===== src/rtl/truth_table_sweeper_pkg.sv =====
// Shared types and sizes for the truth-table sweeper and its settle timer.
package truth_table_sweeper_pkg;

    localparam int unsigned N_VEC = 16;
    localparam int unsigned IDX_W = 4;
    localparam int unsigned CNT_W = 4;
    localparam int unsigned ERR_W = 5;

    typedef enum logic [1:0] {
        IDLE   = 2'd0,
        SETTLE = 2'd1,
        SAMPLE = 2'd2,
        FINISH = 2'd3
    } state_t;

endpackage


===== src/rtl/truth_table_sweeper_settle_timer.sv =====
// Load/enable counter that flags the last cycle of a vector's settle interval.
module settle_timer
    import truth_table_sweeper_pkg::*;
#(
    parameter int unsigned SETTLE_CYCLES = 2
) (
    input  logic clk,
    input  logic rst,
    input  logic load,
    input  logic en,
    output logic expired_c
);

    logic [CNT_W-1:0] count;

    always_ff @(posedge clk) begin
        if (rst) begin
            count <= '0;
        end else if (load) begin
            count <= '0;
        end else if (en) begin
            count <= count + CNT_W'(1);
        end
    end

    // Count holds the number of settle cycles already spent, so the last one is SETTLE_CYCLES-1.
    assign expired_c = (count == CNT_W'(SETTLE_CYCLES - 1));

endmodule


===== src/rtl/truth_table_sweeper.sv =====
// Exhaustive 4-input sweeper: drives all vectors, captures f, compares against a golden table.
module truth_table_sweeper
    import truth_table_sweeper_pkg::*;
#(
    parameter int unsigned SETTLE_CYCLES = 2
) (
    input  logic              clk,
    input  logic              rst,
    input  logic              start,
    input  logic              abort,
    input  logic [N_VEC-1:0]  expected,
    input  logic              f_in,
    output logic              a,
    output logic              b,
    output logic              c,
    output logic              d,
    output logic              busy,
    output logic              done,
    output logic [N_VEC-1:0]  table_out,
    output logic [ERR_W-1:0]  err_count,
    output logic [IDX_W-1:0]  first_err_idx,
    output logic              mismatch
);

    state_t             state;
    state_t             next_state;
    logic [IDX_W-1:0]   idx;
    logic [N_VEC-1:0]   exp_q;
    logic               accept;
    logic               sample;
    logic               advance;
    logic               tmr_load;
    logic               tmr_en;
    logic               expired_c;
    logic               hit_c;

    settle_timer #(
        .SETTLE_CYCLES(SETTLE_CYCLES)
    ) u_settle_timer (
        .clk       (clk),
        .rst       (rst),
        .load      (tmr_load),
        .en        (tmr_en),
        .expired_c (expired_c)
    );

    assign hit_c = f_in ^ exp_q[idx];

    always_ff @(posedge clk) begin
        if (rst) begin
            state <= IDLE;
        end else begin
            state <= next_state;
        end
    end

    // Next-state and per-cycle control strobes.
    always_comb begin
        next_state = state;
        accept     = 1'b0;
        sample     = 1'b0;
        advance    = 1'b0;
        tmr_load   = 1'b0;
        tmr_en     = 1'b0;
        case (state)
            IDLE: begin
                if (start && !abort) begin
                    accept     = 1'b1;
                    tmr_load   = 1'b1;
                    next_state = SETTLE;
                end
            end
            SETTLE: begin
                if (abort) begin
                    next_state = IDLE;
                end else begin
                    tmr_en = 1'b1;
                    if (expired_c) begin
                        next_state = SAMPLE;
                    end
                end
            end
            SAMPLE: begin
                if (abort) begin
                    next_state = IDLE;
                end else begin
                    sample = 1'b1;
                    if (idx == IDX_W'(N_VEC - 1)) begin
                        next_state = FINISH;
                    end else begin
                        advance    = 1'b1;
                        tmr_load   = 1'b1;
                        next_state = SETTLE;
                    end
                end
            end
            FINISH: begin
                next_state = IDLE;
            end
            default: begin
                next_state = IDLE;
            end
        endcase
    end

    // Vector drive, capture and compare registers.
    always_ff @(posedge clk) begin
        if (rst) begin
            idx           <= '0;
            exp_q         <= '0;
            {a, b, c, d}  <= 4'h0;
            busy          <= 1'b0;
            done          <= 1'b0;
            table_out     <= '0;
            err_count     <= '0;
            first_err_idx <= '0;
            mismatch      <= 1'b0;
        end else begin
            busy <= (next_state == SETTLE) || (next_state == SAMPLE);
            done <= (state == FINISH);
            if (accept) begin
                idx           <= '0;
                exp_q         <= expected;
                {a, b, c, d}  <= 4'h0;
                table_out     <= '0;
                err_count     <= '0;
                first_err_idx <= '0;
                mismatch      <= 1'b0;
            end
            if (sample) begin
                table_out[idx] <= f_in;
                if (hit_c) begin
                    err_count <= err_count + ERR_W'(1);
                    mismatch  <= 1'b1;
                    if (err_count == '0) begin
                        first_err_idx <= idx;
                    end
                end
            end
            if (advance) begin
                idx          <= idx + IDX_W'(1);
                {a, b, c, d} <= idx + IDX_W'(1);
            end
        end
    end

endmodule


===== config.mk =====
export PLATFORM = ihp-sg13g2
export DESIGN_NAME = truth_table_sweeper
export DESIGN_NICKNAME = d
export VERILOG_FILES = /design/src/rtl/truth_table_sweeper_pkg.sv /design/src/rtl/truth_table_sweeper_settle_timer.sv /design/src/rtl/truth_table_sweeper.sv
export SDC_FILE = /design/constraint.sdc
export NUM_CORES = 1
export LEC_CHECK = 0
export BUFFER_PORTS_ARGS = -buffer_cell sg13g2_buf_2
export CORE_MARGIN = 20
export CORE_UTILIZATION = 39
export CTS_BUF_LIST = sg13g2_buf_16
export DETAILED_ROUTE_END_ITERATION = 6
export GPL_TIMING_DRIVEN = 0
export PLACE_DENSITY_LB_ADDON = 0.2
export SLEW_MARGIN = 20
export SYNTH_ARGS = -nofsm -noshare
export SYNTH_HDL_FRONTEND = slang
export SYNTH_SLANG_ARGS = --single-unit

===== constraint.sdc =====
create_clock -name clk -period 2 [get_ports clk]
set_input_delay 0.1 -clock clk [delete_from_list [all_inputs] [get_ports clk]]
set_output_delay 0.1 -clock clk [all_outputs]
set_load 0.01 [all_outputs]

==> load_flow_metrics.sql, run 1 <==
INSERT INTO impl_metrics (metric_group, metric, value, unit) VALUES
('placement', 'placer_s_final_routability_congestion_estimate', '0.519', ''),
('grt', 'antenna_found_initial', '0', ''),
('floorplan', 'fp-row-count', '29', ''),
('synthesis', 'yosys.area.top_type_share', '0.513', ''),
('clock_tree', 'num_cts_buffers', '9', ''),
('pwr', 'ir_drop', '0.00625', 'V'),
('layout', 'number_of_filler_cells_placed_in_the_layout', '726', ''),
('sta', 'setup_tns', '0', 'ns'),
('worst_setup_path', 'worst-setup-path-type', 'reg -> reg', ''),
('synthesis', 'synth_top_cells_by_area', 'sg13g2_dfrbpq_1, sg13g2_nand2_1, sg13g2_a21oi_1, sg13g2_nand3_1, sg13g2_mux4_1', ''),
('layout', 'register_area', '2650', 'sq um'),
('pwr', 'internal_power', '2.18', 'mW'),
('worst_setup_path', 'worstRegToRegCells', '8', ''),
('pwr', 'power_frac_comb', '0.040', ''),
('worst_setup_path', 'r2r_setup_slack', '0.12', 'ns'),
('synthesis', 'synthesis.instances', '312', ''),
('grt', 'via_count_of_the_first_global_routing_pass', '2589', ''),
('clock_tree', 'cts-hold-fix-buffers', '0', ''),
('worst_setup_path', 'critPathMostFrequentCell', 'sg13g2_buf_1', ''),
('worst_setup_path', 'worstPathArrival', '1.93', 'ns'),
('floorplan', 'core_area', '12600', 'sq um'),
('routing', 'vias', '2422', ''),
('sta', 'slew_headroom', '0.740', ''),
('worst_setup_path', 'cp.buffers_inverters', '3', ''),
('synthesis', 'syn_area', '5160', 'sq um'),
('synthesis', 'sequential_element_share_of_the_synthesized_area', '0.513', ''),
('grt', 'grt.total_usage', '0.0613', ''),
('placement', 'place_hpwl', '8.30', 'mm'),
('routing', 'ant_nets', '0', ''),
('clock_tree', 'clk_latency', '0.16', 'ns'),
('clock_tree', 'cts_num_sinks', '54', ''),
('job', 'maxCapViolations', '0', ''),
('synthesis', 'yosys.cell_types.count', '26', ''),
('sta', 'final_hold_viol_count', '0', ''),
('layout', 'nNetsFinal', '468', ''),
('worst_setup_path', 'worstSetupPathDepth', '8', ''),
('status', 'result_of_the_run', 'finished, final reports clean', ''),
('clock_tree', 'cts-root-buf', 'sg13g2_buf_16', ''),
('layout', 'postLayoutCoreUtil', '0.523', ''),
('worst_setup_path', 'critical_path.endpoint', 'first_err_idx[2]$_SDFF_PP0_', ''),
('clock_tree', 'worst_setup_hold_path_clk_slew', '0.02', 'ns'),
('sta', 'rsz0062_at_grt', 'false', ''),
('worst_setup_path', 'worst_path_largest_cell_delay', '0.27', 'ns'),
('placement', 'place.port_buffers', '51', ''),
('pwr', 'p_sw_frac', '0.147', ''),
('worst_setup_path', 'crit_start', 'a$_SDFFE_PP0P_', ''),
('clock_tree', 'cts-htree-levels', '3', ''),
('sta', 'maxSlewViolCount', '0', ''),
('synthesis', 'syn_area_per_cell', '16.5', 'sq um'),
('sta', 'setup_violations', '0', ''),
('sta', 'maxClockFrequency', '531', 'MHz'),
('routing', 'metal4WireLength', '225', 'microns'),
('min_path', 'timing.hold.worst.class', 'in -> reg', ''),
('grt', 'grt_max_degree', '9', ''),
('sta', 'fin_skew', '0.00205', 'ns'),
('routing', 'wl_per_cell', '23.2', 'microns'),
('floorplan', 'tapCellCount', '0', ''),
('sta', 'drv_fanout', '0', ''),
('worst_setup_path', 'critical_path_peak_fanout', '8', ''),
('clock_tree', 'cts_buffer_depth', '2', ''),
('pwr', 'clock_power_share', '0.376', ''),
('layout', 'multi_input_area', '2200', 'sq um'),
('sta', 'min_period_over_period', '0.942', ''),
('placement', 'preCtsSetupSlack', '0.111', 'ns'),
('floorplan', 'fp.dieW', '155', 'microns'),
('grt', 'overflow', '0', ''),
('sta', 'layout_setup_ws', '0.116', 'ns'),
('floorplan', 'vertical_die_dimension', '155', 'microns'),
('routing', 'viasPerCell', '5.42', ''),
('worst_setup_path', 'critPathLaunchType', 'flip-flop', ''),
('layout', 'area.growth.synth_to_final', '27.6', '%');
==> metal layers <==
metal,up-vias,GRT usage,share of wire
Metal5,-,0,0
Metal2,1032,0.154,0.53
Metal1,1342,-,-
Metal3,48,0.0982,0.44
Metal4,0,0,0.022
==> layout by cell type, fill, tap and decap left out, drive strengths merged <==
master    n
nand2    55
or4       2
buf     104
a21oi    36
dfrbpq   54
nand3b    8
nor2b     4
and2      3
o21ai     7
nor3     15
nor2     20
inv      15
tiehi    54
xnor2     3
nand4     5
xor2      3
or2       2
a22oi     1
nor4      6
a21o      1
nand2b    3
mux2      8
mux4      5
nand3    33
==> how the worst min path moves through the flow <==
stage	start	to	slack, ns	depth (start not counted)
global placement	expected[15]	exp_q[15]$_SDFFE_PP0P_	0.27	3
detailed placement	expected[3]	exp_q[3]$_SDFFE_PP0P_	0.28	3
CTS	expected[3]	exp_q[3]$_SDFFE_PP0P_	0.1	3
finish	expected[3]	exp_q[3]$_SDFFE_PP0P_	0.11	3
global route	expected[12]	exp_q[12]$_SDFFE_PP0P_	0.1	3
floorplan	expected[0]	exp_q[0]$_SDFFE_PP0P_	0.21	2
==> cell type report <==
class / count / area share
Tie cell: 54 / 0.0595
Buffer: 24 / 0.0380
Clock buffer: 9 / 0.0620
Inverter: 13 / 0.0107
Clock inverter: 2 / 0.00165
Multi-Input combinational cell: 220 / 0.334
Sequential cell: 54 / 0.402
Timing Repair Buffer: 71 / 0.0923
==> through the flow <==
step           instances  hold WS [ns]  instance area, sq um
2_1_floorplan        365         0.206                  5540
3_3_place_gp         416         0.271                  6010
3_5_place_dp         436         0.276                  6150
4_1_cts              447        0.0953                  6570
5_1_grt              447        0.0996                  6580
6_report             447         0.108                  6580
==> sequential cells by signal, indices dropped and copies added, names as in the netlist <==
signal,cells
exp_q,16
table_out,16
err_count,5
first_err_idx,4
u_settle_timer.count,4
state,2
a,1
b,1
busy,1
c,1
d,1
done,1
mismatch,1
==> power by group through the flow <==
stage               logic, mW  clock network (mW)  registers, mW
floorplan              0.0582                   0           1.50
global placement       0.0902                   0           1.50
detailed placement      0.100                   0           1.50
CTS                     0.100               0.978           1.49
global route            0.115                1.02           1.49
finish                  0.101               0.959           1.49
==> what timing repair did <==
item                                    4_1_cts  5_1_grt
endpoints found under the setup margin        0        3
setup buffers                                 0        0
endpoints found under the hold margin         0        0
gates resized for setup                       0        1
==> worst register-to-register path, stage by stage (launching register included) <==
cell and delay, ns:
sg13g2_dfrbpq_1 0.25, sg13g2_buf_1 0.13, sg13g2_buf_1 0.18, sg13g2_mux4_1 0.17, sg13g2_mux4_1 0.22, sg13g2_xnor2_1 0.16
sg13g2_buf_1 0.18, sg13g2_nor4_2 0.27, sg13g2_mux2_1 0.22
==> cell families (layout without fill, tap and decap cells) <==
family	Yosys count	in the layout	synth area share
compound gates	45	45	0.0802
xor+xnor	6	6	0.0169
buf+inv	37	119	0.0622
flops	54	54	0.513
mux	13	13	0.0650
other cells	1	54	0.00141
simple gates	156	156	0.262
==> cell usage after synthesis <==
library cell / instances
sg13g2_o21ai_1: 7
sg13g2_a21o_1: 1
sg13g2_and2_1: 3
sg13g2_or4_1: 2
sg13g2_nand2_1: 55
sg13g2_mux2_1: 8
sg13g2_dfrbpq_1: 54
sg13g2_nor2b_1: 4
sg13g2_a21oi_1: 36
sg13g2_buf_1: 22
sg13g2_nor4_2: 1
sg13g2_xor2_1: 3
sg13g2_a22oi_1: 1
sg13g2_buf_16: 2
sg13g2_nand3_1: 33
sg13g2_inv_1: 13
sg13g2_nand3b_1: 8
sg13g2_nor2_1: 20
sg13g2_xnor2_1: 3
sg13g2_nand4_1: 5
sg13g2_nand2b_1: 3
sg13g2_tiehi: 1
sg13g2_mux4_1: 5
sg13g2_nor4_1: 5
sg13g2_or2_1: 2
sg13g2_nor3_1: 15
Power figures use the tool's default switching activity.
==> run 2: changes to the inputs <==
--- a/config.mk
+++ b/config.mk
@@ -15,4 +15,5 @@
 export SLEW_MARGIN = 20
 export SYNTH_ARGS = -nofsm -noshare
 export SYNTH_HDL_FRONTEND = slang
+export SYNTH_HIERARCHICAL = 1
 export SYNTH_SLANG_ARGS = --single-unit
==> run 2 against run 1 <==
Against the previous run:
- clock power rose by 0.6%
- area after synthesis increased by 0.25%
- maximum frequency rose by 3.2%
- power increased by 0.22%
- clock-buffer cell count did not move
- register-to-register slack improved by 0.06 ns
- cell count shrank 0.45%
- combinational power barely moved
- first-iteration DRC count rose by 17%
- wire length increased by 1.1%
- hold slack lost 0.016 ns
- critical path type unchanged
==> load_flow_metrics.sql, run 2 <==
INSERT INTO impl_metrics (metric_group, metric, value, unit) VALUES
('status', 'result_of_the_run', 'finished, final reports clean', ''),
('routing', 'viasPerCell', '5.41', ''),
('grt', 'overflow', '0', ''),
('routing', 'metal4WireLength', '107', 'microns'),
('synthesis', 'sequential_element_share_of_the_synthesized_area', '0.511', ''),
('synthesis', 'yosys.cell_types.count', '27', ''),
('clock_tree', 'clk_latency', '0.16', 'ns'),
('layout', 'commonest_cells_after_routing_fill_and_taps_aside', 'sg13g2_nand2_1, sg13g2_tiehi, sg13g2_buf_2, sg13g2_dfrbpq_1, sg13g2_buf_1', ''),
('routing', 'routed_wl', '10.5', 'mm'),
('floorplan', 'tapCellCount', '0', ''),
('layout', 'layout-drive-gt1-share', '0.151', ''),
('layout', 'number_of_filler_cells_placed_in_the_layout', '740', ''),
('sta', 'setup_tns', '0', 'ns'),
('synthesis', 'synthesis.instances', '310', ''),
('sta', 'layout_setup_ws', '0.174', 'ns'),
('worst_setup_path', 'cp_slowest_cell', 'sg13g2_mux4_1', ''),
('job', 'maxCapViolations', '0', ''),
('placement', 'placer_s_final_routability_congestion_estimate', '0.509', ''),
('synthesis', 'synth.largest_area_cell', 'sg13g2_dfrbpq_1', ''),
('floorplan', 'floorplan.initialDensity', '0.411', ''),
('floorplan', 'core_area', '12600', 'sq um'),
('synthesis', 'syn_area', '5170', 'sq um'),
('synthesis', 'synth-seq-cells', '54', ''),
('synthesis', 'yosys.cell_count.top_type', 'sg13g2_nand2_1', ''),
('clock_tree', 'cts_num_sinks', '54', ''),
('routing', 'dr.max_layer_used', 'Metal4', ''),
('routing', 'total_routed_wire_length_on_the_metal2_layer', '5.56', 'mm'),
('worst_setup_path', 'crit_path_cell_trace', 'buf_16 -> buf_2 -> mux4_1 -> mux4_1 -> xnor2_1 -> buf_1 -> nor4_2 -> buf_2 -> mux2_1', ''),
('worst_setup_path', 'cpLargestDelayFamily', 'multiplexers', ''),
('grt', 'via_count_of_the_first_global_routing_pass', '2619', ''),
('floorplan', 'fp.dieW', '155', 'microns'),
('sta', 'maxClockFrequency', '548', 'MHz'),
('placement', 'preCtsSetupSlack', '-0.114', 'ns'),
('clock_tree', 'worst_setup_hold_path_clk_slew', '0.02', 'ns'),
('worst_setup_path', 'data_required_time_of_the_worst_path', '2.04', 'ns'),
('routing', 'wl_per_cell', '23.6', 'microns'),
('min_path', 'min_path_cells', '2', ''),
('routing', 'drtPass1Iterations', '4', ''),
('sta', 'min_period', '1.83', 'ns'),
('grt', 'antenna_found_initial', '0', ''),
('floorplan', 'fp-row-count', '29', ''),
('sta', 'setup_violations', '0', ''),
('worst_setup_path', 'worstRegToRegCells', '9', ''),
('layout', 'area.growth.synth_to_final', '27.4', '%'),
('routing', 'vias', '2407', ''),
('worst_setup_path', 'worstSetupEndpointType', 'flip-flop', ''),
('floorplan', 'io_pins', '53', ''),
('placement', 'dp.cells', '433', ''),
('worst_setup_path', 'worst_path_largest_cell_delay', '0.26', 'ns'),
('grt', 'grt_max_degree', '9', ''),
('placement', 'place.port_buffers', '52', ''),
('clock_tree', 'num_cts_buffers', '9', ''),
('sta', 'drv_fanout', '0', ''),
('worst_setup_path', 'worst-setup-path-type', 'reg -> reg', ''),
('floorplan', 'overall_die_area', '24100', 'sq um'),
('layout', 'layoutNonFillerInstCount', '445', ''),
('floorplan', 'vertical_die_dimension', '155', 'microns'),
('synthesis', 'syn_area_per_cell', '16.7', 'sq um'),
('layout', 'layout_top_registers', 'exp_q: 16 flops, table_out: 16 flops, err_count: 5 flops', ''),
('sta', 'rsz0062_at_grt', 'false', ''),
('worst_setup_path', 'critPathLaunchType', 'flip-flop', ''),
('pwr', 'p_total', '2.56', 'mW'),
('sta', 'worst_pin_slew', '0.478', 'ns'),
('clock_tree', 'cts-root-buf', 'sg13g2_buf_16', ''),
('synthesis', 'cell_types_with_the_highest_counts_after_synthesis', 'sg13g2_nand2_1, sg13g2_dfrbpq_1, sg13g2_a21oi_1', ''),
('layout', 'number_of_antenna_cells_inserted', '0', ''),
('worst_setup_path', 'worstSetupPathDepth', '9', ''),
('sta', 'final_hold_viol_count', '0', ''),
('pwr', 'power_density', '388', 'nW/um^2'),
('clock_tree', 'cts-hold-fix-buffers', '0', ''),
('clock_tree', 'tritoncts', 'done', ''),
('min_path', 'timing.hold.worst.class', 'in -> reg', ''),
('synthesis', 'synth_top_cells_by_area', 'sg13g2_dfrbpq_1, sg13g2_nand2_1, sg13g2_mux2_1, sg13g2_a21oi_1, sg13g2_mux4_1', ''),
('worst_setup_path', 'cp.buffers_inverters', '4', ''),
('pwr', 'ir_drop', '0.00569', 'V'),
('sta', 'slew_headroom', '0.809', ''),
('layout', 'leading_cell_type_in_the_layout_fill_and_taps_excluded', 'sg13g2_nand2_1', ''),
('routing', 'drc_errors', '0', ''),
('sta', 'min_period_over_period', '0.913', ''),
('layout', 'nNetsFinal', '466', ''),
('pwr', 'leakagePower', '401', 'nW'),
('routing', 'ant_nets', '0', ''),
('worst_setup_path', 'critical_path_peak_fanout', '8', ''),
('grt', 'grt.total_usage', '0.0612', ''),
('clock_tree', 'cts_buffer_depth', '2', ''),
('synthesis', 'ys.warnings.count', '4', ''),
('layout', 'register_area', '2650', 'sq um'),
('worst_setup_path', 'worstPathArrival', '1.87', 'ns'),
('routing', 'drt_first_iter_violations', '131', ''),
('synthesis', 'yosys.area.top_type_share', '0.511', ''),
('routing', 'detailroute.wirelength.metal3', '4.82', 'mm'),
('sta', 'maxSlewViolCount', '0', ''),
('synthesis', 'synth_flop_cell', 'sg13g2_dfrbpq_1', ''),
('sta', 'fin_skew', '0.00506', 'ns'),
('placement', 'place_hpwl', '8.42', 'mm'),
('layout', 'multi_input_area', '2260', 'sq um'),
('grt', 'grt_pass1_wl', '16.6', 'mm'),
('clock_tree', 'cts-htree-levels', '3', '');
==> run 2: cell types whose count changed after synthesis, moves of 3 or more <==
| cell | previous run | this run |
|---|---|---|
| sg13g2_a21oi_1 | 36 | 27 |
| sg13g2_nor3_1 | 15 | 18 |
| sg13g2_buf_1 | 22 | 19 |
| sg13g2_nor2b_1 | 4 | 7 |
| sg13g2_nand2_1 | 55 | 67 |
| sg13g2_mux2_1 | 8 | 17 |
| sg13g2_nand3_1 | 33 | 15 |
==> run 2: worst paths after layout <==
| kind | from | to | slack, ns |
|---|---|---|---|
| worst max-delay path | b$_SDFFE_PP0P_ | first_err_idx[2]$_SDFF_PP0_ | 0.17 |
| worst min-delay path | rst | u_settle_timer/count[3]$_SDFFE_PP0P_ | 0.09 |
| worst max register to register | b$_SDFFE_PP0P_ | first_err_idx[2]$_SDFF_PP0_ | 0.17 |
| worst min register to register | exp_q[5]$_SDFFE_PP0P_ | exp_q[5]$_SDFFE_PP0P_ | 0.30 |
==> run 2: kinds of logic (layout without fill, tap and decap cells) <==
| logic type | Yosys count | in the layout | synth area share |
|---|---|---|---|
| multiplexers | 22 | 22 | 0.0965 |
| other | 2 | 54 | 0.00281 |
| AND/OR/NAND/NOR | 156 | 156 | 0.258 |
| flip-flops | 54 | 54 | 0.511 |
| buffers and inverters | 33 | 116 | 0.0491 |
| AO/OA/AOI/OAI | 37 | 37 | 0.0656 |
| XOR/XNOR | 6 | 6 | 0.0168 |
==> run 2: metal layers <==
metal / track usage / vias up
Metal2: 0.148 / 1058
Metal1: - / 1320
Metal4: 0 / 0
Metal3: 0.102 / 29
Metal5: 0 / -
==> run 2: layout make-up <==
cell class / instances / share of cell area
flip-flops and latches: 54 / 0.402
multi-input cells: 221 / 0.343
repair buffers: 72 / 0.0941
clock buffers: 9 / 0.0619
tie cells: 54 / 0.0595
plain buffers: 20 / 0.0278
inverters: 13 / 0.0107
clock inverters: 2 / 0.00165
==> run 2: metrics by stage <==
step / cell area, sq um / hold slack (ns) / util
2_1_floorplan: 5550 / 0.156 / -
3_3_place_gp: 6020 / 0.259 / 0.479
3_5_place_dp: 6160 / 0.263 / 0.490
4_1_cts: 6590 / 0.0860 / 0.524
5_1_grt: 6590 / 0.0879 / 0.524
6_report: 6590 / 0.0928 / 0.524
==> run 2: what timing repair did <==
item	in CTS	in global routing
pin swaps	1	0
setup buffers	1	0
resized for setup	1	1
hold endpoints to repair	0	0
setup endpoints to repair	4	4
==> run 2: power breakdown <==
| part | switching (mW) | internal [mW] |
|---|---|---|
| Combinational | 0.0659 | 0.0334 |
| Sequential | 0.00672 | 1.49 |
| Clock | 0.308 | 0.657 |
==> run 3: changes to the inputs <==
--- a/config.mk
+++ b/config.mk
@@ -5,6 +5,7 @@
 export SDC_FILE = /design/constraint.sdc
 export NUM_CORES = 1
 export LEC_CHECK = 0
+export ABC_CLOCK_PERIOD_IN_PS = 1500
 export BUFFER_PORTS_ARGS = -buffer_cell sg13g2_buf_2
 export CORE_MARGIN = 20
 export CORE_UTILIZATION = 39
@@ -15,5 +16,4 @@
 export SLEW_MARGIN = 20
 export SYNTH_ARGS = -nofsm -noshare
 export SYNTH_HDL_FRONTEND = slang
-export SYNTH_HIERARCHICAL = 1
 export SYNTH_SLANG_ARGS = --single-unit
==> constraint.sdc (replaced) <==
create_clock -name clk -period 1.5 [get_ports clk]
set_input_delay 0.075 -clock clk [delete_from_list [all_inputs] [get_ports clk]]
set_output_delay 0.075 -clock clk [all_outputs]
set_load 0.01 [all_outputs]
==> run 3 against run 2 <==
Against the previous run:
- clock skew shrank 0.0028 ns
- sequential share of layout area shrank 1.2 points
- clock-buffer cell count is the same
- die area fell by 0.19%
- global-route usage grew 0.31 points
- via count up 5.1%
- cell area up 3.2%
- maximum frequency rose by 23%
- combinational power increased by 50%
- power increased by 35%
- utilization up 1.7 points
- critical path type unchanged
- critical endpoint is now first_err_idx[3]$_SDFF_PP0_
==> load_flow_metrics.sql, run 3 (same netlist as run 1, synthesis figures left out) <==
INSERT INTO impl_metrics (metric_group, metric, value, unit) VALUES
('pwr', 'internal_power', '2.92', 'mW'),
('placement', 'place_hpwl', '8.38', 'mm'),
('routing', 'drtPass1Iterations', '4', ''),
('routing', 'viasPerCell', '5.44', ''),
('layout', 'layout-drive-gt1-share', '0.176', ''),
('sta', 'setup_violations', '0', ''),
('layout', 'number_of_antenna_cells_inserted', '0', ''),
('clock_tree', 'cts-hold-fix-buffers', '0', ''),
('job', 'maxCapViolations', '0', ''),
('sta', 'maxSlewViolCount', '0', ''),
('sta', 'drv_fanout', '0', ''),
('placement', 'dp.cells', '436', ''),
('routing', 'total_routed_wire_length_on_the_metal2_layer', '5.56', 'mm'),
('floorplan', 'fp-row-count', '29', ''),
('worst_setup_path', 'cpLargestDelayFamily', 'multiplexers', ''),
('clock_tree', 'cts-htree-levels', '3', ''),
('routing', 'routed_wl', '10.8', 'mm'),
('worst_setup_path', 'cp.buffers_inverters', '3', ''),
('worst_setup_path', 'critical_path_peak_fanout', '4', ''),
('worst_setup_path', 'data_required_time_of_the_worst_path', '1.54', 'ns'),
('placement', 'preCtsSetupSlack', '-0.324', 'ns'),
('clock_tree', 'cts_num_sinks', '54', ''),
('clock_tree', 'num_cts_buffers', '9', ''),
('sta', 'layout_setup_ws', '0.0143', 'ns'),
('floorplan', 'overall_die_area', '24000', 'sq um'),
('grt', 'antenna_found_initial', '0', ''),
('clock_tree', 'worst_setup_hold_path_clk_slew', '0.02', 'ns'),
('pwr', 'power_density', '506', 'nW/um^2'),
('sta', 'rsz0062_at_grt', 'true', ''),
('grt', 'grt_pass1_wl', '17.3', 'mm'),
('worst_setup_path', 'worst_path_largest_cell_delay', '0.22', 'ns'),
('pwr', 'power_frac_comb', '0.043', ''),
('sta', 'final_hold_viol_count', '0', ''),
('sta', 'maxClockFrequency', '673', 'MHz'),
('grt', 'grt_max_degree', '9', ''),
('layout', 'nNetsFinal', '481', ''),
('routing', 'ant_nets', '0', ''),
('pwr', 'seq_power_share', '0.577', ''),
('floorplan', 'core_area', '12600', 'sq um'),
('floorplan', 'floorplan.initialDensity', '0.410', ''),
('grt', 'via_count_of_the_first_global_routing_pass', '2706', ''),
('routing', 'drc_errors', '0', ''),
('layout', 'leading_cell_type_in_the_layout_fill_and_taps_excluded', 'sg13g2_buf_2', ''),
('min_path', 'timing.hold.worst.class', 'in -> reg', ''),
('layout', 'design_area', '6810', 'sq um'),
('status', 'result_of_the_run', 'finished, final reports clean', ''),
('grt', 'overflow', '0', ''),
('layout', 'layoutNonFillerInstCount', '465', ''),
('pwr', 'leakagePower', '389', 'nW'),
('routing', 'wl_per_cell', '23.3', 'microns'),
('sta', 'worst_pin_slew', '0.627', 'ns'),
('placement', 'place.port_buffers', '51', ''),
('worst_setup_path', 'worstSetupEndpointType', 'flip-flop', ''),
('sta', 'min_period', '1.49', 'ns'),
('worst_setup_path', 'worstPathArrival', '1.53', 'ns'),
('sta', 'min_period_over_period', '0.990', ''),
('pwr', 'ir_drop', '0.0111', 'V'),
('floorplan', 'io_pins', '53', ''),
('placement', 'postPlaceCellArea', '6160', 'sq um'),
('worst_setup_path', 'critPathLaunchType', 'flip-flop', ''),
('grt', 'grt.total_usage', '0.0643', ''),
('routing', 'detailroute.wirelength.metal3', '5.01', 'mm'),
('clock_tree', 'clk_latency', '0.16', 'ns'),
('clock_tree', 'cts_buffer_depth', '2', ''),
('worst_setup_path', 'r2r_setup_slack', '0.01', 'ns'),
('floorplan', 'tapCellCount', '0', ''),
('layout', 'postLayoutCoreUtil', '0.541', ''),
('sta', 'slew_headroom', '0.750', ''),
('routing', 'metal4WireLength', '268', 'microns'),
('pwr', 'netSwitchingPower', '0.524', 'mW'),
('clock_tree', 'cts-root-buf', 'sg13g2_buf_16', ''),
('worst_setup_path', 'crit_path_cell_trace', 'buf_16 -> buf_16 -> mux4_1 -> mux4_1 -> xnor2_1 -> nor4_2 -> buf_2 -> mux2_1', ''),
('floorplan', 'fp.dieW', '155', 'microns'),
('pwr', 'p_sw_frac', '0.152', ''),
('placement', 'placer_s_final_routability_congestion_estimate', '0.519', ''),
('pwr', 'clock_power_share', '0.380', ''),
('layout', 'area.growth.synth_to_final', '31.9', '%'),
('routing', 'drt_first_iter_violations', '115', ''),
('worst_setup_path', 'worst-setup-path-type', 'reg -> reg', ''),
('layout', 'layout_top_registers', 'exp_q: 16 flops, table_out: 16 flops, err_count: 5 flops', ''),
('floorplan', 'vertical_die_dimension', '155', 'microns'),
('worst_setup_path', 'cp_slowest_cell', 'sg13g2_mux4_1', ''),
('sta', 'fin_skew', '0.00228', 'ns'),
('routing', 'vias', '2530', ''),
('layout', 'commonest_cells_after_routing_fill_and_taps_aside', 'sg13g2_buf_2, sg13g2_nand2_1, sg13g2_tiehi, sg13g2_dfrbpq_1, sg13g2_buf_1', ''),
('clock_tree', 'tritoncts', 'done', '');
## run 3: worst paths after layout
path / depth (start not counted) / end / from
max: 8 / first_err_idx[3]$_SDFF_PP0_ / b$_SDFFE_PP0P_
min: 3 / exp_q[2]$_SDFFE_PP0P_ / expected[2]
max reg2reg: 8 / first_err_idx[3]$_SDFF_PP0_ / b$_SDFFE_PP0P_
min reg2reg: 2 / exp_q[7]$_SDFFE_PP0P_ / exp_q[7]$_SDFFE_PP0P_
## run 3: tightest hold or removal path: cells and delay by family
family,cells,cell delay (ns)
and+or+nand+nor,1,0.03
AOI/OAI and AO/OA,1,0.04
buffers and inverters,1,0.06
## run 3: through the flow
step                setup TNS, ns  total power [mW]  hold WS [ns]
CTS                             0              3.47        0.0687
floorplan                  -0.215              2.08         0.181
global placement            -2.56              2.12         0.247
detailed placement          -6.47              2.14         0.250
finish                          0              3.45        0.0831
global route               -0.156              3.55        0.0707
## run 3: routing by layer
layer	GRT usage	vias up	part of all wire
Metal1	-	1371	-
Metal2	0.159	1116	0.51
Metal3	0.104	43	0.46
Metal4	0.000193	0	0.025
Metal5	0	-	0
## run 3: cell type report
cell class,count,area [sq um]
multi-input combinational,220,2250
buffer,23,259
fill,741,5770
clock buffer,9,408
tie,54,392
inverter,13,70.8
sequential,54,2650
clock inverter,7,38.1
timing repair buffer,85,740
## run 3: power groups by stage
stage	Clock [mW]	Sequential (mW)	Combinational [mW]
final	1.31	1.99	0.149
after global routing	1.39	1.99	0.166
after CTS	1.34	1.99	0.140
after detailed placement	0	2.00	0.134
after floorplan	0	2.00	0.0775
after global placement	0	2.00	0.121
## run 3: timing repair
action                     4_1_cts  5_1_grt
resized for setup                7        9
setup endpoints to repair       43       30
pin swaps                        3        5
cloned                           0        0
setup buffers                    7        7
